### config.mk
export PLATFORM = asap7
export DESIGN_NAME = pipe_hazard_ctrl_flat
export DESIGN_NICKNAME = d
export VERILOG_FILES = /design/src/rtl/pipe_hazard_if.sv /design/src/rtl/pipe_hazard_ctrl.sv /design/src/flat_wrapper.sv
export SDC_FILE = /design/constraint.sdc
export NUM_CORES = 1
export LEC_CHECK = 0
export ABC_AREA = 0
export BUFFER_PORTS_ARGS = -buffer_cell BUFx3_ASAP7_75t_R
export CAP_MARGIN = 20
export CORE_MARGIN = 1.5
export CORE_UTILIZATION = 45
export CORNER = TC
export CTS_BUF_LIST = BUFx8_ASAP7_75t_R
export CTS_CLUSTER_DIAMETER = 40
export DETAILED_ROUTE_END_ITERATION = 10
export PLACE_DENSITY = 0.7
export SYNTH_ARGS = -nofsm -noshare
export SYNTH_HDL_FRONTEND = slang
export SYNTH_SLANG_ARGS = --single-unit
### constraint.sdc
# times in ps, capacitances in fF
create_clock -name clk -period 502 [get_ports clk]
set_clock_uncertainty 20 [all_clocks]
set_input_delay 0 -clock clk [delete_from_list [all_inputs] [get_ports clk]]
set_output_delay 0 -clock clk [all_outputs]
set_load 2 [all_outputs]
### src/rtl/pipe_hazard_if.sv
// Hazard-controller signal bundle: decode/execute/memory hazard inputs and the
// pipeline-register enable, flush and bubble controls driven back to the core.
interface pipe_hazard_if #(
    parameter int CNT_W = 32
);
    logic [4:0]       id_Rn;
    logic [4:0]       id_Rm;
    logic             id_uses_rn;
    logic             id_uses_rm;
    logic             ex_read_en;
    logic [4:0]       ex_Rd;
    logic             mem_access;
    logic             br_taken;
    logic             pc_we;
    logic             ifid_we;
    logic             ifid_flush;
    logic             idex_bubble;
    logic             back_we;
    logic [CNT_W-1:0] stall_cnt;

    // Controller side: consumes hazard info, produces pipeline controls
    modport master (
        input  id_Rn, id_Rm, id_uses_rn, id_uses_rm, ex_read_en, ex_Rd,
               mem_access, br_taken,
        output pc_we, ifid_we, ifid_flush, idex_bubble, back_we, stall_cnt
    );

    // Pipeline side: supplies hazard info, obeys the controls
    modport slave (
        output id_Rn, id_Rm, id_uses_rn, id_uses_rm, ex_read_en, ex_Rd,
               mem_access, br_taken,
        input  pc_we, ifid_we, ifid_flush, idex_bubble, back_we, stall_cnt
    );
endinterface

### src/rtl/pipe_hazard_ctrl.sv
// Stall/flush/bubble sequencer for the five-stage pipe: load-use bubbles, taken
// branch flushes and whole-pipe freezes during multi-cycle data-memory accesses.
module pipe_hazard_ctrl #(
    parameter int MEM_LAT = 2,
    parameter int CNT_W   = 32
) (
    input  logic          clk,
    input  logic          reset,
    pipe_hazard_if.master hz
);
    localparam int WAIT_W    = $clog2(MEM_LAT) + 1;
    localparam bit MEM_MULTI = (MEM_LAT > 1);
    // The access cycle itself is the first freeze cycle, so MEMWAIT holds MEM_LAT-2 more.
    localparam bit GO_WAIT   = (MEM_LAT > 2);
    localparam int WAIT_LOAD = (MEM_LAT > 3) ? (MEM_LAT - 3) : 0;
    localparam logic [WAIT_W-1:0] WAIT_INIT = WAIT_W'(WAIT_LOAD);
    localparam logic [WAIT_W-1:0] WAIT_ONE  = WAIT_W'(1);
    localparam logic [CNT_W-1:0]  CNT_ONE   = CNT_W'(1);
    localparam logic [CNT_W-1:0]  CNT_MAX   = {CNT_W{1'b1}};

    typedef enum logic [0:0] {
        RUN     = 1'b0,
        MEMWAIT = 1'b1
    } state_t;

    state_t             state_r;
    state_t             state_nxt_s;
    logic [WAIT_W-1:0]  wait_cnt_r;
    logic [WAIT_W-1:0]  wait_nxt_s;
    logic               armed_r;
    logic [CNT_W-1:0]   stall_cnt_r;

    logic lu_hazard_s;
    logic mem_start_s;
    logic pc_we_s;
    logic ifid_we_s;
    logic ifid_flush_s;
    logic idex_bubble_s;
    logic back_we_s;

    // Load-use detection; XZR never carries a real dependency
    always_comb begin
        lu_hazard_s = hz.ex_read_en && (hz.ex_Rd != 5'd31) &&
                      ((hz.id_uses_rn && (hz.id_Rn == hz.ex_Rd)) ||
                       (hz.id_uses_rm && (hz.id_Rm == hz.ex_Rd)));
        mem_start_s = MEM_MULTI && (state_r == RUN) && hz.mem_access && !armed_r;
    end

    // Next-state and pipeline control decode
    always_comb begin
        state_nxt_s   = state_r;
        wait_nxt_s    = wait_cnt_r;
        pc_we_s       = 1'b1;
        ifid_we_s     = 1'b1;
        ifid_flush_s  = 1'b0;
        idex_bubble_s = 1'b0;
        back_we_s     = 1'b1;
        case (state_r)
            RUN: begin
                if (mem_start_s) begin
                    pc_we_s   = 1'b0;
                    ifid_we_s = 1'b0;
                    back_we_s = 1'b0;
                    if (GO_WAIT) begin
                        state_nxt_s = MEMWAIT;
                        wait_nxt_s  = WAIT_INIT;
                    end else begin
                        state_nxt_s = RUN;
                    end
                end else if (lu_hazard_s) begin
                    // Branch in ID is held and re-resolved next cycle
                    pc_we_s       = 1'b0;
                    ifid_we_s     = 1'b0;
                    idex_bubble_s = 1'b1;
                end else if (hz.br_taken) begin
                    ifid_flush_s = 1'b1;
                end else begin
                    state_nxt_s = RUN;
                end
            end
            MEMWAIT: begin
                pc_we_s   = 1'b0;
                ifid_we_s = 1'b0;
                back_we_s = 1'b0;
                if (wait_cnt_r == {WAIT_W{1'b0}}) begin
                    state_nxt_s = RUN;
                end else begin
                    wait_nxt_s = wait_cnt_r - WAIT_ONE;
                end
            end
            default: begin
                state_nxt_s = RUN;
                wait_nxt_s  = {WAIT_W{1'b0}};
            end
        endcase
    end

    // State, wait counter, re-entry guard and saturating stall counter
    always_ff @(posedge clk or negedge reset) begin
        if (!reset) begin
            state_r     <= RUN;
            wait_cnt_r  <= {WAIT_W{1'b0}};
            armed_r     <= 1'b0;
            stall_cnt_r <= {CNT_W{1'b0}};
        end else begin
            state_r    <= state_nxt_s;
            wait_cnt_r <= wait_nxt_s;
            // Guard stays up until MEM/WB advances past the serviced access
            if (mem_start_s) begin
                armed_r <= 1'b1;
            end else if (back_we_s) begin
                armed_r <= 1'b0;
            end else begin
                armed_r <= armed_r;
            end
            if (!pc_we_s && (stall_cnt_r != CNT_MAX)) begin
                stall_cnt_r <= stall_cnt_r + CNT_ONE;
            end else begin
                stall_cnt_r <= stall_cnt_r;
            end
        end
    end

    assign hz.pc_we       = reset ? pc_we_s       : 1'b1;
    assign hz.ifid_we     = reset ? ifid_we_s     : 1'b1;
    assign hz.ifid_flush  = reset ? ifid_flush_s  : 1'b0;
    assign hz.idex_bubble = reset ? idex_bubble_s : 1'b0;
    assign hz.back_we     = reset ? back_we_s     : 1'b1;
    assign hz.stall_cnt   = stall_cnt_r;
endmodule

### src/flat_wrapper.sv
// flat-port wrapper written by rule: the top's interface ports become plain ports
module pipe_hazard_ctrl_flat 
#(
    parameter int MEM_LAT = 2,
    parameter int CNT_W   = 32
)
  (clk, reset, hz_id_Rn, hz_id_Rm, hz_id_uses_rn, hz_id_uses_rm, hz_ex_read_en, hz_ex_Rd, hz_mem_access, hz_br_taken, hz_pc_we, hz_ifid_we, hz_ifid_flush, hz_idex_bubble, hz_back_we, hz_stall_cnt);
  pipe_hazard_if #(.CNT_W(CNT_W)) hz_i ();
  input  logic clk;
  input  logic reset;
  input wire logic [$bits(hz_i.id_Rn)-1:0] hz_id_Rn;
  input wire logic [$bits(hz_i.id_Rm)-1:0] hz_id_Rm;
  input wire logic [$bits(hz_i.id_uses_rn)-1:0] hz_id_uses_rn;
  input wire logic [$bits(hz_i.id_uses_rm)-1:0] hz_id_uses_rm;
  input wire logic [$bits(hz_i.ex_read_en)-1:0] hz_ex_read_en;
  input wire logic [$bits(hz_i.ex_Rd)-1:0] hz_ex_Rd;
  input wire logic [$bits(hz_i.mem_access)-1:0] hz_mem_access;
  input wire logic [$bits(hz_i.br_taken)-1:0] hz_br_taken;
  output wire logic [$bits(hz_i.pc_we)-1:0] hz_pc_we;
  output wire logic [$bits(hz_i.ifid_we)-1:0] hz_ifid_we;
  output wire logic [$bits(hz_i.ifid_flush)-1:0] hz_ifid_flush;
  output wire logic [$bits(hz_i.idex_bubble)-1:0] hz_idex_bubble;
  output wire logic [$bits(hz_i.back_we)-1:0] hz_back_we;
  output wire logic [$bits(hz_i.stall_cnt)-1:0] hz_stall_cnt;
  assign hz_i.id_Rn = hz_id_Rn;
  assign hz_i.id_Rm = hz_id_Rm;
  assign hz_i.id_uses_rn = hz_id_uses_rn;
  assign hz_i.id_uses_rm = hz_id_uses_rm;
  assign hz_i.ex_read_en = hz_ex_read_en;
  assign hz_i.ex_Rd = hz_ex_Rd;
  assign hz_i.mem_access = hz_mem_access;
  assign hz_i.br_taken = hz_br_taken;
  assign hz_pc_we = hz_i.pc_we;
  assign hz_ifid_we = hz_i.ifid_we;
  assign hz_ifid_flush = hz_i.ifid_flush;
  assign hz_idex_bubble = hz_i.idex_bubble;
  assign hz_back_we = hz_i.back_we;
  assign hz_stall_cnt = hz_i.stall_cnt;
  pipe_hazard_ctrl #(.MEM_LAT(MEM_LAT), .CNT_W(CNT_W)) u_core (.clk(clk), .reset(reset), .hz(hz_i));
endmodule
* Word-level counts from Yosys, hierarchy flattened
Cells that the tools add are included.
Storage, ports and cells: bits in registers 36, output and inout port bits 37
Cells by class: $add $sub $neg 2, equal/unequal tests 4, muxes and demuxes 20, bitwise logic cells 2, reductions and logical operators 13
Operators with widths (number):
- 32-bit by 1-bit adder with 32-bit output (second input constant) | 1
- 32-bit != test (second input constant) | 1
- 1-bit 2-to-1 mux | 17
- 5-bit equality test | 2
- 1-bit logical AND | 7
- 1-bit case mux with 2 select lines | 3
- 5-bit != test (second input constant) | 1
- 1-bit logical NOT | 2
- 2-bit logical NOT | 1
- 1-bit inverter | 2
- 2-bit AND reduction | 1
- 2-bit nonzero test | 1
- 2-bit by 1-bit subtractor with 2-bit output (second input constant) | 1
- 1-bit logical OR | 1

* Logic depth before layout (Yosys ltp)
Gate-level depths: netlist of the first run.
depth after elaboration 9, mapped depth 7, depth with buffers taken out 6

* Least setup slack after synthesis of the first run
Ideal clock, no wire load.
path kind register to register, start register u_core.stall_cnt_r[1] (netlist: u_core.hz.stall_cnt[1]), end register u_core.stall_cnt_r[14] (netlist: u_core.hz.stall_cnt[14]), arrival 319.1 ps, data required time 454.9 ps, path slack 135.9 ps, stages on the path, launching flop included 8, cell sequence DFFASRHQNx1 OR4x1 OR4x2 OR3x2 NOR2x2 BUFx6f OR3x1 XNOR2x1
Between the ends: cells in the longest elaborated chain, start to end 2
Ends and longest elaborated chain:
- start: declaration | RTL line pipe_hazard_ctrl.sv:31 | logic [CNT_W-1:0] stall_cnt_r;
- start signal: assignment | RTL line pipe_hazard_ctrl.sv:104 | stall_cnt_r <= {CNT_W{1'b0}};
- start signal: assignment | RTL line pipe_hazard_ctrl.sv:117 | stall_cnt_r <= stall_cnt_r + CNT_ONE;
- start signal: assignment | RTL line pipe_hazard_ctrl.sv:119 | stall_cnt_r <= stall_cnt_r;
- branches (longest 2 deep; another with 32-bit by 1-bit adder with 32-bit output)
Several ways; the timed one is not identified. A chain may end at the register's enable or synchronous reset.

* Final worst setup path of the first run
start register u_core.stall_cnt_r[1] (netlist: u_core.hz.stall_cnt[1]), end register u_core.stall_cnt_r[18] (netlist: u_core.hz.stall_cnt[18])
Same word-level chain as after synthesis.

==> results of run 1 <==
## worst min-delay path: cells and delay by family
family,cells,cell delay [ps]
buf+inv,3,104
## metrics by stage
stage | hold WS, ps | power [W] | cells | worst slack [ps]
floorplan | -41.2 | 0.000115 | 238 | 136
global placement | 2.08 | 0.000137 | 351 | 108
detailed placement | 1.78 | 0.000138 | 351 | 103
CTS | 2.21 | 0.000209 | 363 | 101
global route | 2.30 | 0.000214 | 363 | 88.5
finish | -3.67 | 0.000207 | 363 | 98.3
## how the worst max path moves through the flow
| stage | endpoint | depth (start not counted) |
|---|---|---|
| 5_1_grt | u_core.hz.stall_cnt[6] | 6 |
| 3_3_place_gp | u_core.hz.stall_cnt[6] | 6 |
| 6_report | u_core.hz.stall_cnt[18] | 6 |
| 3_5_place_dp | u_core.hz.stall_cnt[6] | 6 |
| 2_1_floorplan | u_core.hz.stall_cnt[14] | 7 |
| 4_1_cts | u_core.hz.stall_cnt[21] | 6 |
## sequential cells by signal, indices dropped and copies added, names as in the netlist
name / cells
u_core.armed_r: 1
u_core.wait_cnt_r: 2
u_core.state_r: 1
u_core.hz.stall_cnt: 32
## synthesized netlist by cell type
| cell type | n |
|---|---|
| DFFASRHQNx1 | 36 |
| INVx1 | 36 |
| XNOR2x2 | 21 |
| OR4x1 | 19 |
| OR3x1 | 14 |
| XNOR2x1 | 13 |
| OR5x1 | 9 |
| AOI21x1 | 7 |
| OA21x2 | 5 |
| AND3x1 | 4 |
| AND4x1 | 4 |
| NOR3x1 | 4 |
| OR2x2 | 4 |
| AND2x2 | 3 |
| AO21x1 | 3 |
| BUFx2 | 3 |
| BUFx6f | 3 |
| NAND2x1 | 3 |
| NOR2x1 | 3 |
| OAI21x1 | 2 |
| AND5x1 | 1 |
| AO22x1 | 1 |
| NOR2x2 | 1 |
| NOR3x2 | 1 |
| OR3x2 | 1 |
| OR4x2 | 1 |
| TIEHIx1 | 1 |
## routing by layer
layer / wire length [um] / GRT usage
M5: 13 / 0.0122
M3: 289 / 0.112
M6: 0 / 0
M2: 220 / 0.130
M7: 0 / 0
M4: 76 / 0.0386
## cells by family (layout without fill, tap and decap cells)
family / Yosys count / after routing / synth area share
AND/OR/NAND/NOR: 72 / 72 / 0.242
buffers and inverters: 42 / 107 / 0.0719
flip-flops: 36 / 36 / 0.440
XOR/XNOR: 34 / 34 / 0.182
AO/OA/AOI/OAI: 18 / 18 / 0.0629
other: 1 / 36 / 0.00141
## repair_timing
action,CTS,global route
setup buffers,0,0
hold buffers,4,0
hold endpoints to repair,37,0
## report_power, final
group | leakage, nW | switching, W | internal (W) | total (W)
Clock | 1.53 | 0.0000288 | 0.0000415 | 0.0000702
Sequential | 5.85 | 0.00000825 | 0.0000715 | 0.0000798
Combinational | 25.2 | 0.0000273 | 0.0000294 | 0.0000568
## area by class of cell
| cell class | instances | area [um2] |
|---|---|---|
| Tie cell | 36 | 1.57 |
| Inverter | 36 | 1.57 |
| Clock inverter | 2 | 0.117 |
| Fill cell | 350 | 26.6 |
| Sequential cell | 36 | 13.6 |
| Tap cell | 60 | 1.75 |
| Timing Repair Buffer | 63 | 5.45 |
| Clock buffer | 6 | 1.05 |
| Multi-Input combinational cell | 124 | 15.1 |
==> reports/qor.yml, run 1 <==
outcome: "finished with violations"
violations: "negative hold slack"
r2r-end: "u_core.hz.stall_cnt[18]"
grt_setup_unrepaired: "false"
row_count: 30
die_area_um2: 128
avgSynthCellArea_um2: 0.153
final_cell_mix: "59 x BUFx3, 36 x INVx1, 36 x DFFASRHQNx1, 36 x TIEHIx1, 21 x XNOR2x2"
cellPowerDensity_nw_per_um2: 5130
cp_slowest_stage_delay_ps: 74
ff2ff_setup_slack_ps: 98
yosys.area.top_type_share: 0.440
yosysTopAreaCell: "DFFASRHQNx1"
area_delta_synth_final_pct: 29.8
slew_violations: 0
cap_violations: 0
start_util: 0.464
place_hpwl_um: 470
grt_max_degree: 37
post-route-period-util: 0.804
holdWs_ps: -3.67
grt_pass1_vias: 2054
htree_levels: 2
final_common_cell: "BUFx3"
peakVddDrop_uv: 1370
ant_nets: 0
dieHeight_um: 11.3
yosys.cell_types.count: 27
fin_util: 0.602
numCtsBuffers: 5
clk_latency_ps: 47
avgViaCountPerCell: 5.95
seq_area_frac_synth: 0.440
critPathTopFamily: "simple AND/OR/NAND/NOR gates"
coreArea_um2: 66.9
gp_congestion: 0.543
tns_ps: 0
p_leak_nw: 32.6
syn_area_um2: 31.0
cts_resized: 0
cts_tree: "built"
final.min_clock_period_ps: 404
grtUsageTotal: 0.0595
end_kind: "flop"
hold_viol: 8
cts.sinks: 36
nets: 324
cpMaxStageDelayCell: "DFFASRHQNx1"
fmax_ghz: 2.48
worstSetupPathType: "reg -> reg"
yosysWarnings: 1
fin_area_um2: 40.3
rr_worst_depth: 6
start_kind: "flop"
synthTopCellsByArea: "DFFASRHQNx1 44%, XNOR2x2 11%, XNOR2x1 7.3%, OR4x1 6.2%, INVx1 5.1%"
crit_required_ps: 512
ios: 59
cts-root-buf: "BUFx8"
worst_pin_slew_ps: 169
min_path_type: "in -> async"
overflow: 0
place_area_um2: 38.8
synthCells: 203
clkTransAtPathRegs_ps: 15
drt-wirelength-per-cell_um: 1.65
layout-drive-gt1-share: 0.356
relSlewSlack: 0.473
first_pass_iters: 3
path_max_fanout: 27
cp.arrival_ps: 414
grt_pass1_wl_um: 985
ys_seq_elements: 36
path_buf_inv: 0
vias: 2160
die_w_um: 11.3
diodes: 0
drcViolationCount: 0
crit_chain: "OR4x1, OR4x2, OR3x2, NOR2x2, OR5x1, XNOR2x2"
drt-initial-drc-count: 26
setup-violations-final: 0
r2r-start: "u_core.hz.stall_cnt[1]"
portBuffers: 58
crit_start: "u_core.hz.stall_cnt[1]"
clockBufferDepth: 2
drt-total-wl_um: 600
No activity file was read; power rests on OpenSTA's default activity.
==> inputs of run 2 (changes only) <==
==> constraint.sdc (replaced) <==
# times in ps, capacitances in fF
create_clock -name clk -period 403 [get_ports clk]
set_clock_uncertainty 20 [all_clocks]
set_input_delay 0 -clock clk [delete_from_list [all_inputs] [get_ports clk]]
set_output_delay 0 -clock clk [all_outputs]
set_load 2 [all_outputs]
==> run 2 against run 1 <==
Compared with the run above:
- the run still ends with negative hold slack unresolved
- sequential share of layout area decreased by 0.39 points
- die area unchanged
- first-iteration DRC count increased to 2.7 times the previous value
- count of clock-buffer cells in the layout increased by 1
- hold slack improved by 3.0 ps
- utilization increased by 0.70 points
- worst setup slack got worse by 88 ps
- register-to-register slack got worse by 88 ps
- largest power group unchanged
==> reports/qor.yml, run 2 (synthesis gave the netlist of run 1 again) <==
worst_pin_slew_ps: 162  # -6.44 ps
clkTransAtPathRegs_ps: 14  # about the same
final_cell_mix: "62 x BUFx3, 36 x INVx1, 36 x DFFASRHQNx1, 36 x TIEHIx1, 21 x XNOR2x2"
place_area_um2: 39.2  # +1.1%
crit_required_ps: 413  # -99 ps
cts_tree: "built"
outcome: "finished with violations"
place_hpwl_um: 472  # +0.43%
peakVddDrop_uv: 2530  # +85%
clk_latency_ps: 47  # about the same
pwr-share-seq: 0.363  # -0.023
grt_pass1_wl_um: 998  # +1.3%
first_pass_iters: 3  # unchanged
dieHeight_um: 11.3  # unchanged
cts-root-buf: "BUFx8"
path_buf_inv: 0  # unchanged
p_sw_w: 0.0000803  # +25%
cpMaxStageDelayCell: "DFFASRHQNx1"
start_util: 0.464  # unchanged
post-route-period-util: 0.974  # +0.170
grtUsageTotal: 0.0618  # +0.00232
ant_nets: 0  # unchanged
cp_slowest_stage_delay_ps: 64  # -10 ps
fin_area_um2: 40.8  # +1.2%
grt_pass1_vias: 2081  # +1.3%
htree_levels: 2  # unchanged
nets: 328  # +1.2%
avgViaCountPerCell: 6.01  # +1.1%
area_delta_synth_final_pct: 31.3
switching_share: 0.300  # -0.0114
cts_setup_buffers: 0  # unchanged
cp.arrival_ps: 403  # -11 ps
drt-total-wl_um: 616  # +2.7%
hold_viol: 1  # -7
end_kind: "flop"
die_w_um: 11.3  # unchanged
portBuffers: 58  # unchanged
final.min_clock_period_ps: 393  # -11.1 ps
diodes: 0  # unchanged
drt-wirelength-per-cell_um: 1.68  # +1.8%
grt_setup_unrepaired: "true"
violations: "negative hold slack"
overflow: 0  # unchanged
relSlewSlack: 0.493  # +0.0201
slew_violations: 0  # unchanged
start_kind: "flop"
final_common_cell: "BUFx3"
fmax_ghz: 2.55  # +2.8%
cts.sinks: 36  # unchanged
grt_max_degree: 37  # unchanged
vias: 2201  # +1.9%
intPower_w: 0.000188  # +32%
critPathTopFamily: "simple AND/OR/NAND/NOR gates"
ios: 59  # unchanged
drcViolationCount: 0  # unchanged
numCtsBuffers: 5  # unchanged
largest_register_ffs: 32  # unchanged
clockBufferDepth: 2  # unchanged
combPwrFrac: 0.287  # +0.012
min_path_type: "in -> async"
coreArea_um2: 66.9  # unchanged
cts_resized: 0  # unchanged
holdWs_ps: -0.688  # +2.98 ps
gp_congestion: 0.549  # +1.2%
die_area_um2: 128  # unchanged
cap_violations: 0  # unchanged
row_count: 30  # unchanged
worstSetupPathType: "reg -> reg"
drt-initial-drc-count: 71  # +170%
clkPwrFrac: 0.350  # +0.010
cellPowerDensity_nw_per_um2: 6570  # +28%
crit_chain: "OR4x1, OR4x2, OR3x2, NOR2x2, OR5x1, XNOR2x2"
setup-violations-final: 0  # unchanged
p_leak_nw: 33.4  # +2.6%
path_max_fanout: 27  # unchanged
power.total_w: 0.000268  # +30%
layout-drive-gt1-share: 0.363  # +0.00631
## run 2: cell types whose count changed in the layout (fill, tap and decap cells not counted)
cell    previous run  this run
BUFx3             59        62
BUFx8              6         7
INVx2              2         0
BUFx6f             0         1
## run 2: final cells by class
cell class / count / area (um2)
inverter: 36 / 1.57
tap: 60 / 1.75
clock buffer: 7 / 1.22
timing repair buffer: 67 / 5.86
tie: 36 / 1.57
sequential: 36 / 13.6
fill: 392 / 26.2
multi-input combinational: 124 / 15.1
## run 2: metal layers
metal  global-route usage  up-vias  routed length (um)
M1                      -      836                   -
M2                  0.136     1175                 234
M3                  0.110      158                 281
M4                 0.0421       32                  84
M5                 0.0178        0                  15
M6                      0        0                   0
M7                      0        -                   0
## run 2: timing repair
item	in CTS	in global routing
endpoints found under the setup margin	0	4
hold endpoints to repair	37	0
hold buffers	4	0
## run 2: path summary, 6_finish.rpt
check | start | endpoint | slack (ps) | cells past startpoint
worst min register to register | u_core.wait_cnt_r[1] | u_core.wait_cnt_r[1] | 41 | 1
worst max register to register | u_core.hz.stall_cnt[2] | u_core.hz.stall_cnt[18] | 10 | 6
worst min-delay path | reset | u_core.hz.stall_cnt[8] | -0.7 | 3
min in group clk | hz_mem_access | u_core.armed_r | 2 | 5
max in group asynchronous | reset | u_core.hz.stall_cnt[28] | 327 | 3
worst max-delay path | u_core.hz.stall_cnt[2] | u_core.hz.stall_cnt[18] | 10 | 6
## run 2: per-stage QoR
step | instances | TNS, ps | setup WS [ps] | hold WS [ps] | util
2_1_floorplan | 238 | 0 | 36.9 | -41.2 | -
3_3_place_gp | 355 | 0 | 20.2 | 2.51 | 0.586
3_5_place_dp | 355 | 0 | 15.6 | 2.76 | 0.586
4_1_cts | 366 | 0 | 13.2 | 1.50 | 0.609
5_1_grt | 366 | -0.310 | -0.310 | 1.89 | 0.609
6_report | 366 | 0 | 10.4 | -0.688 | 0.609
## run 2: worst min-delay path: stages
cell and delay, ps:
BUFx2 13, BUFx3 20, BUFx2 72
## run 2: power by group through the flow
stage | combinational, W | clock, W | sequential, W
after detailed placement | 0.0000767 | 0 | 0.0000985
final | 0.0000770 | 0.0000938 | 0.0000972
after CTS | 0.0000777 | 0.0000956 | 0.0000972
after floorplan | 0.0000438 | 0 | 0.0000992
after global routing | 0.0000805 | 0.0000992 | 0.0000979
after global placement | 0.0000759 | 0 | 0.0000985
==> inputs of run 3 (changes only) <==
==> constraint.sdc (replaced) <==
# times in ps, capacitances in fF
create_clock -name clk -period 365 [get_ports clk]
set_clock_uncertainty 20 [all_clocks]
set_input_delay 0 -clock clk [delete_from_list [all_inputs] [get_ports clk]]
set_output_delay 0 -clock clk [all_outputs]
set_load 2 [all_outputs]
==> run 3 against run 2 <==
Compared with the run above:
- the run still ends with negative hold slack unresolved
- final cell count grew 3.3%
- hold slack lost 0.23 ps
- critical path depth grew 1
- largest cell class unchanged
- largest power group unchanged
==> reports/qor.yml, run 3 (synthesis gave the netlist of run 1 again) <==
cellPowerDensity_nw_per_um2: 7270  # +11%
numCtsBuffers: 5  # unchanged
die_area_um2: 128  # unchanged
largest_register_ffs: 32  # unchanged
p_leak_nw: 35.7  # +6.9%
outcome: "finished with violations"
final_common_cell: "BUFx3"
peakVddDrop_uv: 1880  # -26%
cts-root-buf: "BUFx8"
grt_pass1_wl_mm: 1.01  # +1.2%
nets: 339  # +3.4%
clk_latency_ps: 47  # about the same
diodes: 0  # unchanged
cts.sinks: 36  # unchanged
die_w_um: 11.3  # unchanged
ant_nets: 0  # unchanged
clockBufferDepth: 2  # unchanged
place_area_um2: 40.2  # +2.4%
crit_required_ps: 375  # -38 ps
first_pass_iters: 3  # unchanged
path_buf_inv: 1  # +1
setup-violations-final: 0  # unchanged
worst_pin_slew_ps: 156  # -6.36 ps
layout-drive-gt1-share: 0.387  # +0.0240
row_count: 30  # unchanged
place_inst: 365  # +2.8%
overflow: 0  # unchanged
crit_chain: "OR4x1, OR4x2, OR3x2, NOR2x2, BUFx3, OR5x1, XNOR2x2"
tns_ps: 0  # unchanged
gp_congestion: 0.544  # -0.91%
switching_share: 0.299  # -0.000348
fin_util: 0.625  # +0.0163
cp.arrival_ps: 365  # -37 ps
slew_violations: 0  # unchanged
cp_slowest_stage_delay_ps: 66  # +2 ps
violations: "negative hold slack"
grt_setup_unrepaired: "false"
drt-total-wl_um: 630  # +2.3%
drt-initial-drc-count: 30  # -58%
relSlewSlack: 0.513  # +0.0199
portBuffers: 58  # unchanged
drt-wirelength-per-cell_um: 1.67  # -0.97%
cap_violations: 0  # unchanged
power.total_w: 0.000304  # +14%
cts_resized: 0  # unchanged
worstSetupPathType: "reg -> reg"
htree_levels: 2  # unchanged
path_max_fanout: 9  # -67%
p_sw_w: 0.0000911  # +13%
dieHeight_um: 11.3  # unchanged
grt_max_degree: 37  # unchanged
post-route-period-util: 0.973  # -0.00108
fmax_ghz: 2.82  # +11%
cts_tree: "built"
cpMaxStageDelayCell: "DFFASRHQNx1"
fin_area_um2: 41.8  # +2.7%
multi_input_area_um2: 15.1  # unchanged
pwr-share-seq: 0.349  # -0.014
area_delta_synth_final_pct: 34.8
start_kind: "flop"
end_kind: "flop"
combPwrFrac: 0.301  # +0.014
final-seq-area_um2: 13.6  # unchanged
avgViaCountPerCell: 5.90  # -1.9%
clkTransAtPathRegs_ps: 15  # about the same
holdWs_ps: -0.914  # -0.226 ps
hold_viol: 5  # +4
grtUsageTotal: 0.0617  # -0.000123
drcViolationCount: 0  # unchanged
grt_pass1_vias: 2136  # +2.6%
place_hpwl_um: 496  # +5.1%
clkPwrFrac: 0.350  # about the same
final.min_clock_period_ps: 355  # -37.4 ps
fin_cells: 378  # +3.3%
final_cell_mix: "72 x BUFx3, 36 x INVx1, 36 x DFFASRHQNx1, 36 x TIEHIx1, 21 x XNOR2x2"
critPathTopFamily: "simple AND/OR/NAND/NOR gates"
fillers: 360  # -8.2%
min_path_type: "in -> async"
start_util: 0.464  # unchanged
intPower_w: 0.000213  # +14%
vias: 2231  # +1.4%
coreArea_um2: 66.9  # unchanged
ios: 59  # unchanged
## run 3: layer usage
metal,routed length (um),global-route usage,vias up
M1,-,-,859
M2,231,0.128,1221
M4,85,0.0428,26
M5,15,0.0168,0
M7,0,0,-
M3,298,0.117,125
M6,0,0,0
## run 3: worst paths after layout
kind,cells past startpoint,start,to,slack [ps]
worst max-delay path,7,u_core.hz.stall_cnt[2],u_core.hz.stall_cnt[21],10
worst min-delay path,3,reset,u_core.hz.stall_cnt[8],-0.9
worst max register to register,7,u_core.hz.stall_cnt[2],u_core.hz.stall_cnt[21],10
worst min register to register,1,u_core.wait_cnt_r[1],u_core.wait_cnt_r[1],42
max in group asynchronous,3,reset,u_core.hz.stall_cnt[26],291
min in group clk,5,hz_mem_access,u_core.armed_r,2
## run 3: worst min-delay path: stages
cell	delay [ps]
BUFx2	13
BUFx3	20
BUFx2	72
## run 3: what timing repair did
item | CTS | global route
hold buffers | 4 | 0
hold endpoints to repair | 37 | 0
setup buffers | 0 | 1
setup endpoints to repair | 0 | 3
## run 3: power by group through the flow
stage / combinational [W] / sequential, W / clock (W)
finish: 0.0000917 / 0.000106 / 0.000106
global route: 0.0000959 / 0.000107 / 0.000111
floorplan: 0.0000483 / 0.000110 / 0
global placement: 0.0000883 / 0.000108 / 0
CTS: 0.0000900 / 0.000106 / 0.000108
detailed placement: 0.0000890 / 0.000108 / 0
## run 3: cell type report
type,count,area share
flip-flops and latches,36,0.326
inverters,36,0.0376
clock inverters,1,0.00174
multi-input cells,124,0.361
tie cells,36,0.0376
clock buffers,7,0.0293
repair buffers,78,0.164
well taps,60,0.0418
## run 3: stage by stage
step                      setup slack [ps]  hold WS, ps
after floorplan                      -1.13        -41.2
after global placement                13.5         2.26
after detailed placement              9.45         2.40
after CTS                             9.16        0.498
after global routing                 0.725         1.37
final                                 9.83       -0.914
